`config.mk`:
```
export PLATFORM = asap7
export DESIGN_NAME = mem_arbiter_flat
export DESIGN_NICKNAME = d
export VERILOG_FILES = /design/src/rtl/mem_arbiter_if.sv /design/src/rtl/mem_arbiter.sv /design/src/flat_wrapper.sv
export SDC_FILE = /design/constraint.sdc
export NUM_CORES = 1
export LEC_CHECK = 0
export BUFFER_PORTS_ARGS = -buffer_cell BUFx4_ASAP7_75t_R
export CAP_MARGIN = 30
export CORE_ASPECT_RATIO = 1.4
export CORE_MARGIN = 2.5
export CORE_UTILIZATION = 40
export CORNER = TC
export DETAILED_ROUTE_END_ITERATION = 8
export PLACE_DENSITY = 0.66
export SLEW_MARGIN = 20
export SYNTH_ARGS = -nofsm -noshare
export SYNTH_HDL_FRONTEND = slang
export SYNTH_SLANG_ARGS = --single-unit
```
`constraint.sdc`:
```
# times in ps, capacitances in fF
create_clock -name AXI_ACLK -period 820 [get_ports AXI_ACLK]
set_input_delay 0 -clock AXI_ACLK [delete_from_list [all_inputs] [get_ports AXI_ACLK]]
set_output_delay 0 -clock AXI_ACLK [all_outputs]
set_load 1 [all_outputs]
```
`src/rtl/mem_arbiter_if.sv`:
```
// AXI4-Lite bus between mem_arbiter (master) and the shared memory subordinate (slave).
interface mem_arbiter_if #(
   parameter int AXI_AWIDTH = 32,
   parameter int AXI_DWIDTH = 32
);
   logic [AXI_AWIDTH-1:0]   AWADDR;
   logic                    AWVALID;
   logic                    AWREADY;
   logic [AXI_DWIDTH-1:0]   WDATA;
   logic [AXI_DWIDTH/8-1:0] WSTRB;
   logic                    WVALID;
   logic                    WREADY;
   logic [1:0]              BRESP;
   logic                    BVALID;
   logic                    BREADY;
   logic [AXI_AWIDTH-1:0]   ARADDR;
   logic                    ARVALID;
   logic                    ARREADY;
   logic [AXI_DWIDTH-1:0]   RDATA;
   logic [1:0]              RRESP;
   logic                    RVALID;
   logic                    RREADY;

   modport master (
      output AWADDR, AWVALID, WDATA, WSTRB, WVALID, BREADY, ARADDR, ARVALID, RREADY,
      input  AWREADY, WREADY, BRESP, BVALID, ARREADY, RDATA, RRESP, RVALID
   );

   modport slave (
      input  AWADDR, AWVALID, WDATA, WSTRB, WVALID, BREADY, ARADDR, ARVALID, RREADY,
      output AWREADY, WREADY, BRESP, BVALID, ARREADY, RDATA, RRESP, RVALID
   );
endinterface

```
`src/rtl/mem_arbiter.sv`:
```
// Round-robin arbiter sharing one AXI4-Lite subordinate between instruction fetch and data ports.
// Optional watchdog on stalled transactions: define ARB_TIMEOUT_EN.
module mem_arbiter #(
   parameter int AXI_AWIDTH     = 32,
   parameter int AXI_DWIDTH     = 32,
   parameter int TIMEOUT_CYCLES = 255
) (
   input  logic                    AXI_ACLK,
   input  logic                    AXI_ARESET,

   input  logic                    if_req,
   input  logic [AXI_AWIDTH-1:0]   if_addr,
   output logic                    if_ready,
   output logic [AXI_DWIDTH-1:0]   if_rdata,
   output logic                    if_err,

   input  logic                    d_req,
   input  logic                    d_we,
   input  logic [AXI_AWIDTH-1:0]   d_addr,
   input  logic [AXI_DWIDTH-1:0]   d_wdata,
   input  logic [AXI_DWIDTH/8-1:0] d_wstrb,
   output logic                    d_ready,
   output logic [AXI_DWIDTH-1:0]   d_rdata,
   output logic                    d_err,

   mem_arbiter_if.master           M_AXI
);

   typedef enum logic [1:0] {IDLE, RD, WR, DONE} state_t;

   state_t                  state;
   logic                    last_d;
   logic                    gnt_d;
   logic                    grant_if;
   logic                    grant_d;
   logic                    tmo_hit;
   logic                    resp_done;
   logic [AXI_DWIDTH-1:0]   resp_data;
   logic                    resp_err;

   // On a tie the requester that did not win last time gets the bus.
   assign grant_if = if_req && (!d_req || last_d);
   assign grant_d  = d_req  && (!if_req || !last_d);

`ifdef ARB_TIMEOUT_EN
   localparam int TMO_W = ($clog2(TIMEOUT_CYCLES + 1) > 8) ? $clog2(TIMEOUT_CYCLES + 1) : 8;
   logic [TMO_W-1:0] tmo_cnt;
   assign tmo_hit = (tmo_cnt == TMO_W'(TIMEOUT_CYCLES - 1));
`else
   // Watchdog absent: never fires, the comparison only keeps the parameter referenced.
   assign tmo_hit = (TIMEOUT_CYCLES < 0);
`endif

   always_comb begin
      resp_done = 1'b0;
      resp_data = '0;
      resp_err  = 1'b0;
      case (state)
         RD: begin
            if (M_AXI.RVALID) begin
               resp_done = 1'b1;
               resp_data = M_AXI.RDATA;
               resp_err  = (M_AXI.RRESP != 2'b00);
            end else if (tmo_hit) begin
               resp_done = 1'b1;
               resp_data = AXI_DWIDTH'(32'hDEADBEEF);
               resp_err  = 1'b1;
            end
         end
         WR: begin
            if (M_AXI.BVALID) begin
               resp_done = 1'b1;
               resp_err  = (M_AXI.BRESP != 2'b00);
            end else if (tmo_hit) begin
               resp_done = 1'b1;
               resp_data = AXI_DWIDTH'(32'hDEADBEEF);
               resp_err  = 1'b1;
            end
         end
         default: ;
      endcase
   end

   // Grant in IDLE, run one AXI transaction, then pulse the winner's ready from DONE.
   always_ff @(posedge AXI_ACLK or posedge AXI_ARESET) begin
      if (AXI_ARESET) begin
         state         <= IDLE;
         last_d        <= 1'b1;
         gnt_d         <= 1'b0;
         M_AXI.AWADDR  <= '0;
         M_AXI.AWVALID <= 1'b0;
         M_AXI.WDATA   <= '0;
         M_AXI.WSTRB   <= '0;
         M_AXI.WVALID  <= 1'b0;
         M_AXI.BREADY  <= 1'b0;
         M_AXI.ARADDR  <= '0;
         M_AXI.ARVALID <= 1'b0;
         M_AXI.RREADY  <= 1'b0;
         if_ready      <= 1'b0;
         if_rdata      <= '0;
         if_err        <= 1'b0;
         d_ready       <= 1'b0;
         d_rdata       <= '0;
         d_err         <= 1'b0;
`ifdef ARB_TIMEOUT_EN
         tmo_cnt       <= '0;
`endif
      end else begin
         case (state)
            IDLE: begin
               if (grant_if || grant_d) begin
                  gnt_d  <= grant_d;
                  last_d <= grant_d;
                  if (grant_d && d_we) begin
                     M_AXI.AWADDR  <= d_addr;
                     M_AXI.WDATA   <= d_wdata;
                     M_AXI.WSTRB   <= d_wstrb;
                     M_AXI.AWVALID <= 1'b1;
                     M_AXI.WVALID  <= 1'b1;
                     M_AXI.BREADY  <= 1'b1;
                     state         <= WR;
                  end else begin
                     M_AXI.ARADDR  <= grant_d ? d_addr : if_addr;
                     M_AXI.ARVALID <= 1'b1;
                     M_AXI.RREADY  <= 1'b1;
                     state         <= RD;
                  end
               end
            end
            RD: begin
               if (M_AXI.ARREADY) M_AXI.ARVALID <= 1'b0;
            end
            WR: begin
               if (M_AXI.AWREADY) M_AXI.AWVALID <= 1'b0;
               if (M_AXI.WREADY)  M_AXI.WVALID  <= 1'b0;
            end
            DONE: begin
               if_ready <= 1'b0;
               if_rdata <= '0;
               if_err   <= 1'b0;
               d_ready  <= 1'b0;
               d_rdata  <= '0;
               d_err    <= 1'b0;
               state    <= IDLE;
            end
            default: state <= IDLE;
         endcase

`ifdef ARB_TIMEOUT_EN
         if (state == IDLE) tmo_cnt <= '0;
         else if (state == RD || state == WR) tmo_cnt <= tmo_cnt + 1'b1;
`endif

         if (resp_done) begin
            M_AXI.ARVALID <= 1'b0;
            M_AXI.RREADY  <= 1'b0;
            M_AXI.AWVALID <= 1'b0;
            M_AXI.WVALID  <= 1'b0;
            M_AXI.BREADY  <= 1'b0;
            if (gnt_d) begin
               d_ready <= 1'b1;
               d_rdata <= resp_data;
               d_err   <= resp_err;
            end else begin
               if_ready <= 1'b1;
               if_rdata <= resp_data;
               if_err   <= resp_err;
            end
            state <= DONE;
         end
      end
   end

endmodule

```
`src/flat_wrapper.sv`:
```
// flat-port wrapper written by rule: the top's interface ports become plain ports
module mem_arbiter_flat 
#(
   parameter int AXI_AWIDTH     = 32,
   parameter int AXI_DWIDTH     = 32,
   parameter int TIMEOUT_CYCLES = 255
)
  (AXI_ACLK, AXI_ARESET, if_req, if_addr, if_ready, if_rdata, if_err, d_req, d_we, d_addr, d_wdata, d_wstrb, d_ready, d_rdata, d_err, M_AXI_AWADDR, M_AXI_AWVALID, M_AXI_WDATA, M_AXI_WSTRB, M_AXI_WVALID, M_AXI_BREADY, M_AXI_ARADDR, M_AXI_ARVALID, M_AXI_RREADY, M_AXI_AWREADY, M_AXI_WREADY, M_AXI_BRESP, M_AXI_BVALID, M_AXI_ARREADY, M_AXI_RDATA, M_AXI_RRESP, M_AXI_RVALID);
  mem_arbiter_if #(.AXI_AWIDTH(AXI_AWIDTH), .AXI_DWIDTH(AXI_DWIDTH)) M_AXI_i ();
  input  logic AXI_ACLK;
  input  logic AXI_ARESET;
  input  logic if_req;
  input  logic [AXI_AWIDTH-1:0] if_addr;
  output logic if_ready;
  output logic [AXI_DWIDTH-1:0] if_rdata;
  output logic if_err;
  input  logic d_req;
  input  logic d_we;
  input  logic [AXI_AWIDTH-1:0] d_addr;
  input  logic [AXI_DWIDTH-1:0] d_wdata;
  input  logic [AXI_DWIDTH/8-1:0] d_wstrb;
  output logic d_ready;
  output logic [AXI_DWIDTH-1:0] d_rdata;
  output logic d_err;
  output wire logic [$bits(M_AXI_i.AWADDR)-1:0] M_AXI_AWADDR;
  output wire logic [$bits(M_AXI_i.AWVALID)-1:0] M_AXI_AWVALID;
  output wire logic [$bits(M_AXI_i.WDATA)-1:0] M_AXI_WDATA;
  output wire logic [$bits(M_AXI_i.WSTRB)-1:0] M_AXI_WSTRB;
  output wire logic [$bits(M_AXI_i.WVALID)-1:0] M_AXI_WVALID;
  output wire logic [$bits(M_AXI_i.BREADY)-1:0] M_AXI_BREADY;
  output wire logic [$bits(M_AXI_i.ARADDR)-1:0] M_AXI_ARADDR;
  output wire logic [$bits(M_AXI_i.ARVALID)-1:0] M_AXI_ARVALID;
  output wire logic [$bits(M_AXI_i.RREADY)-1:0] M_AXI_RREADY;
  input wire logic [$bits(M_AXI_i.AWREADY)-1:0] M_AXI_AWREADY;
  input wire logic [$bits(M_AXI_i.WREADY)-1:0] M_AXI_WREADY;
  input wire logic [$bits(M_AXI_i.BRESP)-1:0] M_AXI_BRESP;
  input wire logic [$bits(M_AXI_i.BVALID)-1:0] M_AXI_BVALID;
  input wire logic [$bits(M_AXI_i.ARREADY)-1:0] M_AXI_ARREADY;
  input wire logic [$bits(M_AXI_i.RDATA)-1:0] M_AXI_RDATA;
  input wire logic [$bits(M_AXI_i.RRESP)-1:0] M_AXI_RRESP;
  input wire logic [$bits(M_AXI_i.RVALID)-1:0] M_AXI_RVALID;
  assign M_AXI_AWADDR = M_AXI_i.AWADDR;
  assign M_AXI_AWVALID = M_AXI_i.AWVALID;
  assign M_AXI_WDATA = M_AXI_i.WDATA;
  assign M_AXI_WSTRB = M_AXI_i.WSTRB;
  assign M_AXI_WVALID = M_AXI_i.WVALID;
  assign M_AXI_BREADY = M_AXI_i.BREADY;
  assign M_AXI_ARADDR = M_AXI_i.ARADDR;
  assign M_AXI_ARVALID = M_AXI_i.ARVALID;
  assign M_AXI_RREADY = M_AXI_i.RREADY;
  assign M_AXI_i.AWREADY = M_AXI_AWREADY;
  assign M_AXI_i.WREADY = M_AXI_WREADY;
  assign M_AXI_i.BRESP = M_AXI_BRESP;
  assign M_AXI_i.BVALID = M_AXI_BVALID;
  assign M_AXI_i.ARREADY = M_AXI_ARREADY;
  assign M_AXI_i.RDATA = M_AXI_RDATA;
  assign M_AXI_i.RRESP = M_AXI_RRESP;
  assign M_AXI_i.RVALID = M_AXI_RVALID;
  mem_arbiter #(.AXI_AWIDTH(AXI_AWIDTH), .AXI_DWIDTH(AXI_DWIDTH), .TIMEOUT_CYCLES(TIMEOUT_CYCLES)) u_core (.AXI_ACLK(AXI_ACLK), .AXI_ARESET(AXI_ARESET), .if_req(if_req), .if_addr(if_addr), .if_ready(if_ready), .if_rdata(if_rdata), .if_err(if_err), .d_req(d_req), .d_we(d_we), .d_addr(d_addr), .d_wdata(d_wdata), .d_wstrb(d_wstrb), .d_ready(d_ready), .d_rdata(d_rdata), .d_err(d_err), .M_AXI(M_AXI_i));
endmodule
```
# Word-level counts from Yosys, hierarchy flattened
# Cells that the tools add are included.
[totals]
inputBits = 146
ff_bits = 177
elab_cells = 104
output_inout_bits = 173
[op_classes]
bitwise = 1
muxes = 48
reduce_logical = 27
n_eq_ne = 10
[ops]
columns = ["op", "n"]
rows = [
  ["32-bit 2-to-1 mux", 9],
  ["1-bit 2-to-1 mux", 30],
  ["3-bit by 2-bit inequality test with 1-bit output, second input constant", 4],
  ["3-bit AND reduction", 4],
  ["4-bit AND reduction", 3],
  ["1-bit case mux with 2 select lines", 5],
  ["2-bit nonzero test", 5],
  ["3-bit nonzero test", 3],
  ["2-bit 2-to-1 mux", 3],
  ["3-bit by 1-bit inequality test with 1-bit output, second input constant", 2],
  ["2-bit equality test, second input constant", 2],
  ["2-bit case mux with 2 select lines", 1],
  ["2-bit AND reduction", 2],
  ["1-bit logical AND", 3],
  ["1-bit logical NOT", 3],
  ["1-bit logical OR", 3],
  ["2-bit by 1-bit equality test with 1-bit output, second input constant", 1],
  ["2-bit logical NOT", 1],
  ["2-bit by 1-bit inequality test with 1-bit output, second input constant", 1],
  ["1-bit inverter", 1],
]

# Depth between registers and ports, before layout
# Gate-level depths: netlist of run 1.
[depth]
word_depth = 8
depth_mapped = 7
depth_no_buf = 4

# Worst setup path before layout of run 1
# OpenSTA, ideal clock, no wires.
[synth_path]
kind = "flip-flop to flip-flop"
start = "reg u_core.state[0]"
end = "reg u_core.M_AXI.AWADDR[10] (netlist name)"
stages_incl_launch_ff = 7
arrival_time_ps = 221.8
setup_slack_ps = 579.4
required_ps = 801.2
path_buffers = 3
period_less_slack_ps = 240.6
setup_time_ps = 18.8
cell_sequence = "DFFASRHQNx1 BUFx6f NAND2x2 AO211x2 BUFx8 BUFx4f OA21x2"
[synth_between]
elab_chain_cells = 2
[synth_lines]
columns = ["element", "line", "source"]
rows = [
  ["start: declaration", "mem_arbiter.sv:31", "state_t state;"],
  ["start signal: assignment", "mem_arbiter.sv:87", "state <= IDLE;"],
  ["start signal: assignment", "mem_arbiter.sv:121", "state <= WR;"],
  ["start signal: assignment", "mem_arbiter.sv:126", "state <= RD;"],
  ["2-bit logical NOT", "mem_arbiter.sv:109", "case (state)"],
  ["3-bit AND reduction (no source line)", "--", ""],
]
# Every way passes these cells.
# A chain may end at the register's enable or synchronous reset.

# Worst setup path after layout of run 1
[layout_path]
start = "reg u_core.last_d"
end = "reg u_core.M_AXI.ARADDR[25] (netlist name)"
[layout_between]
elab_chain_cells = 6
word_cells_on_any_way = 10
cone_classes = "1 x mux; 1 x bitwise; 8 x reduce/logical"
[layout_lines]
columns = ["element", "line", "source"]
rows = [
  ["start: declaration", "mem_arbiter.sv:32", "logic last_d;"],
  ["start signal: assignment", "mem_arbiter.sv:113", "last_d <= grant_d;"],
  ["1-bit logical NOT", "mem_arbiter.sv:43", "assign grant_d = d_req && (!if_req || !last_d);"],
  ["1-bit logical OR", "mem_arbiter.sv:43", ""],
  ["1-bit logical AND", "mem_arbiter.sv:43", ""],
  ["1-bit logical AND", "mem_arbiter.sv:114", "if (grant_d && d_we) begin"],
  ["1-bit inverter (no source line)", "--", ""],
  ["3-bit AND reduction (no source line)", "--", ""],
]
# Parallel ways exist; a longest one is shown, timed or not.

==> results.md, run 1 <==
* Crit start category: flip-flop
* Delay-heaviest family, CP: buffers and inverters
* Setup_tns at 0 ps
* Unrepaired setup endpoints after global routing: no
* Ys flop type: DFFASRHQNx1
* Area of the mapped netlist at 124 um2
* Place WS at 438 ps
* RD Place Congestion at 0.542
* Power Total at 1.46 mW
* Drt pass-1 iters at 4
* Max IR drop VDD at 0.00211 V
* Post-layout utilization of the core at 69.4%
* Worst setup margin at 424 ps
* Clk Latency, worst-skew pair at 86 ps
* Seq cells post-synth at 177
* Vias in the first global route at 10000
* DRT iter0 DRCs at 412
* Biggest cell delay along the critical path at 84 ps
* Area Overhead vs Synth at 70.2%
* P_int at 0.969 mW
* Die Ht at 25.8 um
* CP max FO at 34
* Worst hold path type: in2reg
* Vias at 12200
* Worst slew pin tran at 258 ps
* Final instance area at 211 um2
* Core area at 304 um2
* Crit path cell chain: BUFx6f -> BUFx6f -> NAND2x1 -> AO22x1 -> BUFx3 -> NAND2x2 -> OA21x2
* Dpl cells at 1396
* Layout filler cell count at 1358
* CP endpoint kind: flip-flop
* Final hold vios at 0
* Nets at 1978
* Routed length on M2 at 1330 um
* Worst path bufs/invs at 3
* Clock share of power at 14.4%
* M3 WL at 2170 um
* Post-CTS setup buffer count at 0
* Worst slew margin at 19.5%
* First-pass GRT wire length at 5700 um
* Cell variety after synth at 32
* DRC at 0
* Post-Syn Instances at 800
* Final setup vio count at 0
* Final hold slack at 6.78 ps
* Vias/cell at 6.13
* Wire length per cell at 2.19 um
* Min cycle time layout at 396 ps
* Reg clk slew, reported paths at 16 ps
* CP Class: reg2reg
* Crit-path slowest cell: DFFASRHQNx1
* Leakage at 170 nW
* FP Rows at 76
* Post-synthesis async set-or-reset flop share at 100%
* Post_cts resized at 0
* Part of the power in registers at 32.6%
* Wire length on M4 at 640 um
* Largest net degree at the start of global routing at 119
* Critical Path AT at 461 ps
* Sequential share of the synthesized area at 54.2%
* Pins Over Slew Limit at 0
* Starting Density at 40.8%
* YS warnings at 1
* Avg Cell Area, Syn at 0.155 um2
* Total Routing Usage GR at 8.94%
* Ant. Diodes at 0
* Status: finished, final reports clean
* Dpl cell area at 163 um2
* Boundary Pins at 319
* Clock root cell: BUFx4
* P_sw at 0.491 mW
* CTS buffer count at 17
* Critical Path Most Common Cell: BUFx6f
* WP data required at 885 ps
* CTS Buffer Depth at 2
* Switching share of power at 33.6%
* Max_cap viols at 0
* CTS tree: done
* PortBufs at 318
* Share of layout cells above drive strength 1 at 61.8%
* Fin crit share at 48.3%
* Final antenna-violating net count at 0
* Die area at 513 um2
* Post-Route WL at 4380 um
* Comb pwr share at 53.1%
* Power Dens Cells at 6930 nW/um2
* Grt ovf at 0
* Worst Skew at 4.70 ps
* Final Non-Filler Cells at 1996
* FMAX at 2.53 GHz
* H-tree depth at 4
* DIE WIDTH at 19.9 um
* Final HPWL DP at 2800 um
* Clock sink count at 177
-- cells by family after synthesis --
| family | synth area share, % |
|---|---|
| AOI/OAI and AO/OA | 24.7 |
| buffers and inverters | 11.7 |
| DFF | 54.2 |
| other | 0.0353 |
| and+or+nand+nor | 9.44 |
-- state kept, by name, indices dropped and copies added, names as in the netlist --
register / count
u_core.state: 2
u_core.d_ready: 1
u_core.M_AXI.BREADY: 1
u_core.if_rdata: 32
u_core.M_AXI.RREADY: 1
u_core.last_d: 1
u_core.d_rdata: 32
u_core.M_AXI.AWADDR: 32
u_core.gnt_d: 1
u_core.d_err: 1
u_core.if_err: 1
u_core.M_AXI.ARVALID: 1
u_core.M_AXI.WVALID: 1
u_core.M_AXI.AWVALID: 1
u_core.M_AXI.WDATA: 32
u_core.M_AXI.ARADDR: 32
u_core.M_AXI.WSTRB: 4
u_core.if_ready: 1
-- path summary, 6_finish.rpt --
check	startpoint	endpoint	slack, ps	cells past startpoint
hold reg to reg	u_core.d_ready$_DFF_PP0_	u_core.d_ready$_DFF_PP0_	57	1
max in group asynchronous	AXI_ARESET	u_core.M_AXI.AWADDR[18]$_DFFE_PP0P_	670	10
setup reg to reg	u_core.last_d$_DFFE_PP1P_	u_core.M_AXI.ARADDR[25]$_DFFE_PP0P_	424	7
hold / removal	M_AXI_RRESP[0]	u_core.d_err$_DFF_PP0_	7	6
setup / recovery	u_core.last_d$_DFFE_PP1P_	u_core.M_AXI.ARADDR[25]$_DFFE_PP0P_	424	7
min in group asynchronous	AXI_ARESET	u_core.M_AXI.WDATA[18]$_DFFE_PP0P_	24	8
-- Yosys cell counts (2+ instances only) --
cell / instances / area, um2
INVx1: 181 / 7.92
BUFx12f: 7 / 1.84
BUFx3: 8 / 0.700
AND3x1: 2 / 0.175
AO32x1: 64 / 7.46
OAI21x1: 5 / 0.583
AO21x1: 68 / 5.95
NAND2x2: 62 / 9.04
OR4x1: 4 / 0.408
OAI22x1: 2 / 0.292
AOI21x1: 2 / 0.233
DFFASRHQNx1: 177 / 67.1
BUFx2: 37 / 2.70
BUFx4f: 4 / 0.467
NOR2x1: 5 / 0.437
NAND2x1: 12 / 1.05
OR3x1: 2 / 0.175
OR2x2: 3 / 0.262
OA22x2: 2 / 0.292
BUFx6f: 4 / 0.583
OA211x2: 35 / 4.08
OA21x2: 104 / 10.6
-- placed cells by master (no fill, tap or decap), drive strengths merged, types with 2 or more instances in the layout --
cell type  synthesis  layout
AND3               2       2
AO21              68      68
AO32              64      64
AOI21              2       2
BUF               61     922
DFFASRHQN        177     177
INV              182     189
NAND2             74      74
NOR2               5       5
OA21             104     104
OA211             35      35
OA22               2       2
OAI21              5       5
OAI22              2       2
OR2                3       3
OR3                2       2
OR4                4       4
TIEHI              1     177
-- routing by layer --
| layer | vias up | part of all wire, % | GRT usage, % |
|---|---|---|---|
| M7 | - | 0 | 0 |
| M6 | 2 | 0 | 0 |
| M5 | 2 | 5.4 | 3.89 |
| M4 | 190 | 15 | 5.32 |
| M3 | 1014 | 50 | 17.4 |
| M2 | 6493 | 30 | 17.5 |
| M1 | 4528 | - | - |
-- worst reg2reg max path: cells and delay by family, from the launching register on --
| kind | cells | stage delay [ps] |
|---|---|---|
| buffers and inverters | 3 | 104 |
| DFF | 1 | 84 |
| and+or+nand+nor | 2 | 93 |
| AOI/OAI and AO/OA | 2 | 95 |
-- power groups by stage --
| stage | Clock (mW) | Sequential, mW | Combinational (mW) |
|---|---|---|---|
| finish | 0.210 | 0.476 | 0.775 |
| global route | 0.220 | 0.482 | 0.810 |
| CTS | 0.213 | 0.475 | 0.727 |
| detailed placement | 0 | 0.481 | 0.649 |
| global placement | 0 | 0.485 | 0.633 |
| floorplan | 0 | 0.470 | 0.413 |
-- timing repair --
action,CTS,global route
hold buffers,286,281
setup endpoints to repair,0,0
endpoints found under the hold margin,236,214
-- area by class of cell --
class                   instances  area [um2]  area share [%]
tie cells                     177        7.74            3.67
well taps                     152        4.43            2.10
multi-input cells             379        42.2            20.0
clock inverters                 7       0.569           0.270
clock buffers                  24        4.48            2.12
flip-flops and latches        177        67.1            31.8
repair buffers                898        76.2            36.2
inverters                     182        8.02            3.80
Note: power is estimated with default switching activity, not from simulation.
==> run 2: changes to the inputs <==
Settings changed: PLACE_DENSITY 0.66 to 0.69.
Clock period 820 ps to 319 ps, I/O delays scaled along.
==> run 2 against run 1 <==
Critical path depth shrank 2. Setup slack got worse by 420 ps. Combinational power rose to 2.5 times the previous value. Clock skew up 0.96 ps. Power increased to 2.6 times the previous value. Largest cell class unchanged. Largest power group unchanged.
==> results.md, run 2 (same netlist as run 1, synthesis figures left out) <==
* Most frequent cells in the layout: BUFx2 (568), BUFx4 (319), INVx1 (180), DFFASRHQNx1 (177), TIEHIx1 (177)
* R2r setup slk at 7 ps
* Power Dens Cells at 17600 nW/um2
* Vias in the first global route at 10300
* PortBufs at 318
* Total Routing Usage GR at 9.15%
* Pins Over Slew Limit at 0
* Min-delay src: M_AXI_RRESP[0]
* Area Overhead vs Synth at 71.1%
* Place WS at 19.4 ps
* CTS buffer count at 17
* WP data required at 388 ps
* Post-Route WL at 4440 um
* Worst r2r path cells at 5
* Max IR drop VDD at 0.00641 V
* Worst hold path stage count at 6
* CTS Buffer Depth at 2
* Clock sink count at 177
* First-pass GRT wire length at 5830 um
* Status: finished, final reports clean
* Unrepaired setup endpoints after global routing: no
* Final setup vio count at 0
* Final instance area at 212 um2
* Critical Path AT at 381 ps
* Final hold slack at 4.92 ps
* Reg clk slew, reported paths at 17 ps
* Die area at 513 um2
* FMAX at 3.20 GHz
* Worst hold path type: in2reg
* Grt ovf at 0
* CP Class: reg2reg
* Largest net degree at the start of global routing at 67
* DIE WIDTH at 19.9 um
* Min cycle time layout at 312 ps
* Core area at 304 um2
* Final hold vios at 0
* CP max FO at 57
* CTS tree: done
* Fin crit share at 97.9%
* Layout filler cell count at 1299
* H-tree depth at 4
* Die Ht at 25.8 um
* Vias/cell at 6.09
* Vias at 12200
* Clk Latency, worst-skew pair at 87 ps
* Worst slew margin at 50.3%
* Hold EP: u_core.d_err$_DFF_PP0_
* Max_cap viols at 0
* Worst setup margin at 6.57 ps
* Setup_tns at 0 ps
* Clock root cell: BUFx4
* Drt pass-1 iters at 4
* Nets at 1989
* FP Rows at 76
* CP endpoint kind: flip-flop
* Wire length per cell at 2.21 um
* Share of layout cells above drive strength 1 at 62.0%
* Power Total at 3.73 mW
* Final HPWL DP at 2810 um
* Most common cell after layout, fill and taps aside: BUFx2
* Final antenna-violating net count at 0
* RR Endpoint: u_core.M_AXI.WDATA[21]$_DFFE_PP0P_
* Starting Density at 40.8%
* Worst Skew at 5.66 ps
* RD Place Congestion at 0.555
* Crit start category: flip-flop
* Leakage at 171 nW
* Ant. Diodes at 0
* Reg2reg start: u_core.state[0]$_DFFE_PP0P_
* Worst slew pin tran at 159 ps
* DRT iter0 DRCs at 430
* Dpl cell area at 165 um2
* DRC at 0
* Boundary Pins at 319
## run 2: cell types whose count changed in the layout (fill, tap and decap cells not counted), sizes merged
cell | previous run | this run
BUF | 922 | 932
CKINVDC | 0 | 1
INV | 189 | 190
## run 2: repair_timing
item | in CTS | in global routing
hold buffers | 288 | 279
setup endpoints to repair | 0 | 57
setup buffers | 0 | 3
endpoints found under the hold margin | 238 | 141
## run 2: per-stage QoR
step                utilization [%]  instances
finish                         69.8       2008
global route                   69.8       2008
CTS                            63.0       1726
detailed placement             54.3       1406
global placement               54.3       1406
floorplan                         -        976
## run 2: cell type report
class | count | area (um2) | area share [%]
timing repair buffer | 909 | 76.9 | 36.3
clock buffer | 23 | 4.27 | 2.02
multi-input combinational | 379 | 42.2 | 19.9
inverter | 182 | 8.03 | 3.79
tap | 152 | 4.43 | 2.09
sequential | 177 | 67.1 | 31.7
clock inverter | 9 | 1.06 | 0.503
tie | 177 | 7.74 | 3.66
## run 2: metal layers
| metal | global-route usage, % | vias up | wire, um |
|---|---|---|---|
| M7 | 0 | - | 0 |
| M6 | 0 | 0 | 0 |
| M5 | 4.56 | 0 | 286 |
| M4 | 4.76 | 223 | 617 |
| M3 | 18.6 | 1036 | 2250 |
| M2 | 17.0 | 6419 | 1290 |
| M1 | - | 4551 | - |
## run 2: worst max-delay path by stage
stage / depth (start not counted) / start / end
after detailed placement: 4 / u_core.state[1]$_DFFE_PP0P_ / u_core.M_AXI.WDATA[7]$_DFFE_PP0P_
after CTS: 5 / u_core.state[1]$_DFFE_PP0P_ / u_core.M_AXI.WDATA[25]$_DFFE_PP0P_
final: 5 / u_core.state[0]$_DFFE_PP0P_ / u_core.M_AXI.WDATA[21]$_DFFE_PP0P_
after global routing: 5 / u_core.state[0]$_DFFE_PP0P_ / u_core.M_AXI.WDATA[21]$_DFFE_PP0P_
after floorplan: 6 / u_core.state[0]$_DFFE_PP0P_ / u_core.M_AXI.AWADDR[10]$_DFFE_PP0P_
after global placement: 4 / u_core.state[1]$_DFFE_PP0P_ / u_core.M_AXI.WDATA[4]$_DFFE_PP0P_
## run 2: critical path, stage by stage (launching register included)
cell and delay [ps]:
DFFASRHQNx1 85, NAND2x2 30, AO211x2 47, BUFx10 51
OA21x2 39, BUFx2 18
## run 2: where the power goes
group	total (mW)	switching, mW	leakage (nW)	internal (mW)
clock	0.545	0.258	7.30	0.287
sequential	1.22	0.194	30.4	1.02
combinational	1.97	0.819	134	1.15
==> run 3: changes to the inputs <==
Settings changed: HOLD_SLACK_MARGIN from default to 15.0.
==> run 3 against run 2 <==
The run now ends with hold timing unresolved. Largest cell class unchanged. First-iteration DRC count shrank 13%. Largest power group unchanged. Critical path depth grew 2. Routed wire length grew 3.9%. Final area grew 2.4%.
==> results.md, run 3 (same netlist as run 1, synthesis figures left out) <==
* Status: complete, but fails checks
* Failing checks: hold timing
* WP data required at 387 ps
* CTS buffer count at 17
* Critical Path AT at 377 ps
* Drt pass-1 iters at 4
* PortBufs at 318
* Clock root cell: BUFx4
* CTS tree: done
* Wire length per cell at 2.22 um
* CTS Buffer Depth at 2
* Worst Skew at 5.71 ps
* Leakage at 176 nW
* Final hold slack at -17.8 ps
* Final setup vio count at 0
* First-pass GRT wire length at 5880 um
* Worst slew margin at 56.2%
* Nets at 2058
* Worst slew pin tran at 140 ps
* Share of layout cells above drive strength 1 at 63.4%
* Vias at 12700
* Largest net degree at the start of global routing at 67
* Grt ovf at 0
* Boundary Pins at 319
* Power Total at 3.77 mW
* Pins Over Slew Limit at 0
* Vias in the first global route at 10300
* Unrepaired setup endpoints after global routing: no
* CP max FO at 16
* Power Dens Cells at 17400 nW/um2
* RD Place Congestion at 0.555
* Crit start category: flip-flop
* Max IR drop VDD at 0.00609 V
* DIE WIDTH at 19.9 um
* DRC at 0
* Final HPWL DP at 2810 um
* FP Rows at 76
* Core area at 304 um2
* Clk Latency, worst-skew pair at 87 ps
* Total Routing Usage GR at 9.19%
* Clock sink count at 177
* Ant. Diodes at 0
* DRT iter0 DRCs at 376
* Die area at 513 um2
* CP endpoint kind: flip-flop
* Setup_tns at 0 ps
* Area Overhead vs Synth at 75.1%
* Final antenna-violating net count at 0
* H-tree depth at 4
* CP Class: reg2reg
* FMAX at 3.24 GHz
* Max_cap viols at 0
* Most common cell after layout, fill and taps aside: BUFx2
* Vias/cell at 6.13
* Post-Route WL at 4620 um
* Die Ht at 25.8 um
* Reg clk slew, reported paths at 17 ps
* Starting Density at 40.8%
* Min cycle time layout at 309 ps
* Most frequent cells in the layout: BUFx2 (637), BUFx4 (319), INVx1 (180), DFFASRHQNx1 (177), TIEHIx1 (177)
* Worst hold path type: in2reg
* Final hold vios at 26
* Fin crit share at 96.7%
## run 3: power breakdown
group	internal (mW)	leakage [nW]	switching (mW)
clock network	0.287	7.30	0.260
registers	1.02	30.4	0.192
logic	1.17	138	0.835
total	2.48	176	1.29
## run 3: per-stage QoR
step | utilization, % | instance area, um2 | cells | worst slack [ps]
final | 71.4 | 217 | 2077 | 10.4
after global routing | 71.4 | 217 | 2077 | 2.19
after CTS | 63.0 | 191 | 1726 | 10.9
after detailed placement | 54.3 | 165 | 1406 | 19.4
after global placement | 54.3 | 165 | 1406 | 26.6
after floorplan | - | 132 | 976 | 78.4
## run 3: layer usage
metal  up-vias  wire length (um)  part of all wire [%]  track usage [%]
M6           0                 0                     0                0
M4         219               654                    14             4.71
M7           -                 0                     0                0
M3        1088              2360                    51             18.6
M2        6737              1320                    29             17.4
M5           2               279                   6.0             4.51
M1        4689                 -                     -                -
## run 3: cell type report
class,count,area (um2)
Clock inverter,9,1.06
Inverter,182,8.03
Timing Repair Buffer,978,82.0
Multi-Input combinational cell,379,42.2
Fill cell,1256,86.8
Tap cell,152,4.43
Clock buffer,23,4.27
Tie cell,177,7.74
Sequential cell,177,67.1
## run 3: repair_timing
item	4_1_cts	5_1_grt
hold buffers	288	348
endpoints found under the setup margin	0	45
setup buffers	0	3
endpoints found under the hold margin	260	140
## run 3: path summary, 6_finish.rpt
kind	slack, ps	from	cells after the start	endpoint
worst max-delay path	10	u_core.last_d$_DFFE_PP1P_	7	u_core.M_AXI.ARADDR[12]$_DFFE_PP0P_
worst min-delay path	-18	M_AXI_RDATA[18]	4	u_core.d_rdata[18]$_DFF_PP0_
worst max register to register	10	u_core.last_d$_DFFE_PP1P_	7	u_core.M_AXI.ARADDR[12]$_DFFE_PP0P_
min in group asynchronous	20	AXI_ARESET	7	u_core.M_AXI.WDATA[24]$_DFFE_PP0P_
max in group asynchronous	209	AXI_ARESET	7	u_core.last_d$_DFFE_PP1P_
worst min register to register	57	u_core.d_ready$_DFF_PP0_	1	u_core.d_ready$_DFF_PP0_
## run 3: worst max-delay path, cell delays in order (launching register included)
cell	delay [ps]
DFFASRHQNx1	82
BUFx3	39
OAI21x1	46
BUFx6f	38
AO21x1	23
BUFx2	19
OA21x2	20
BUFx2	18
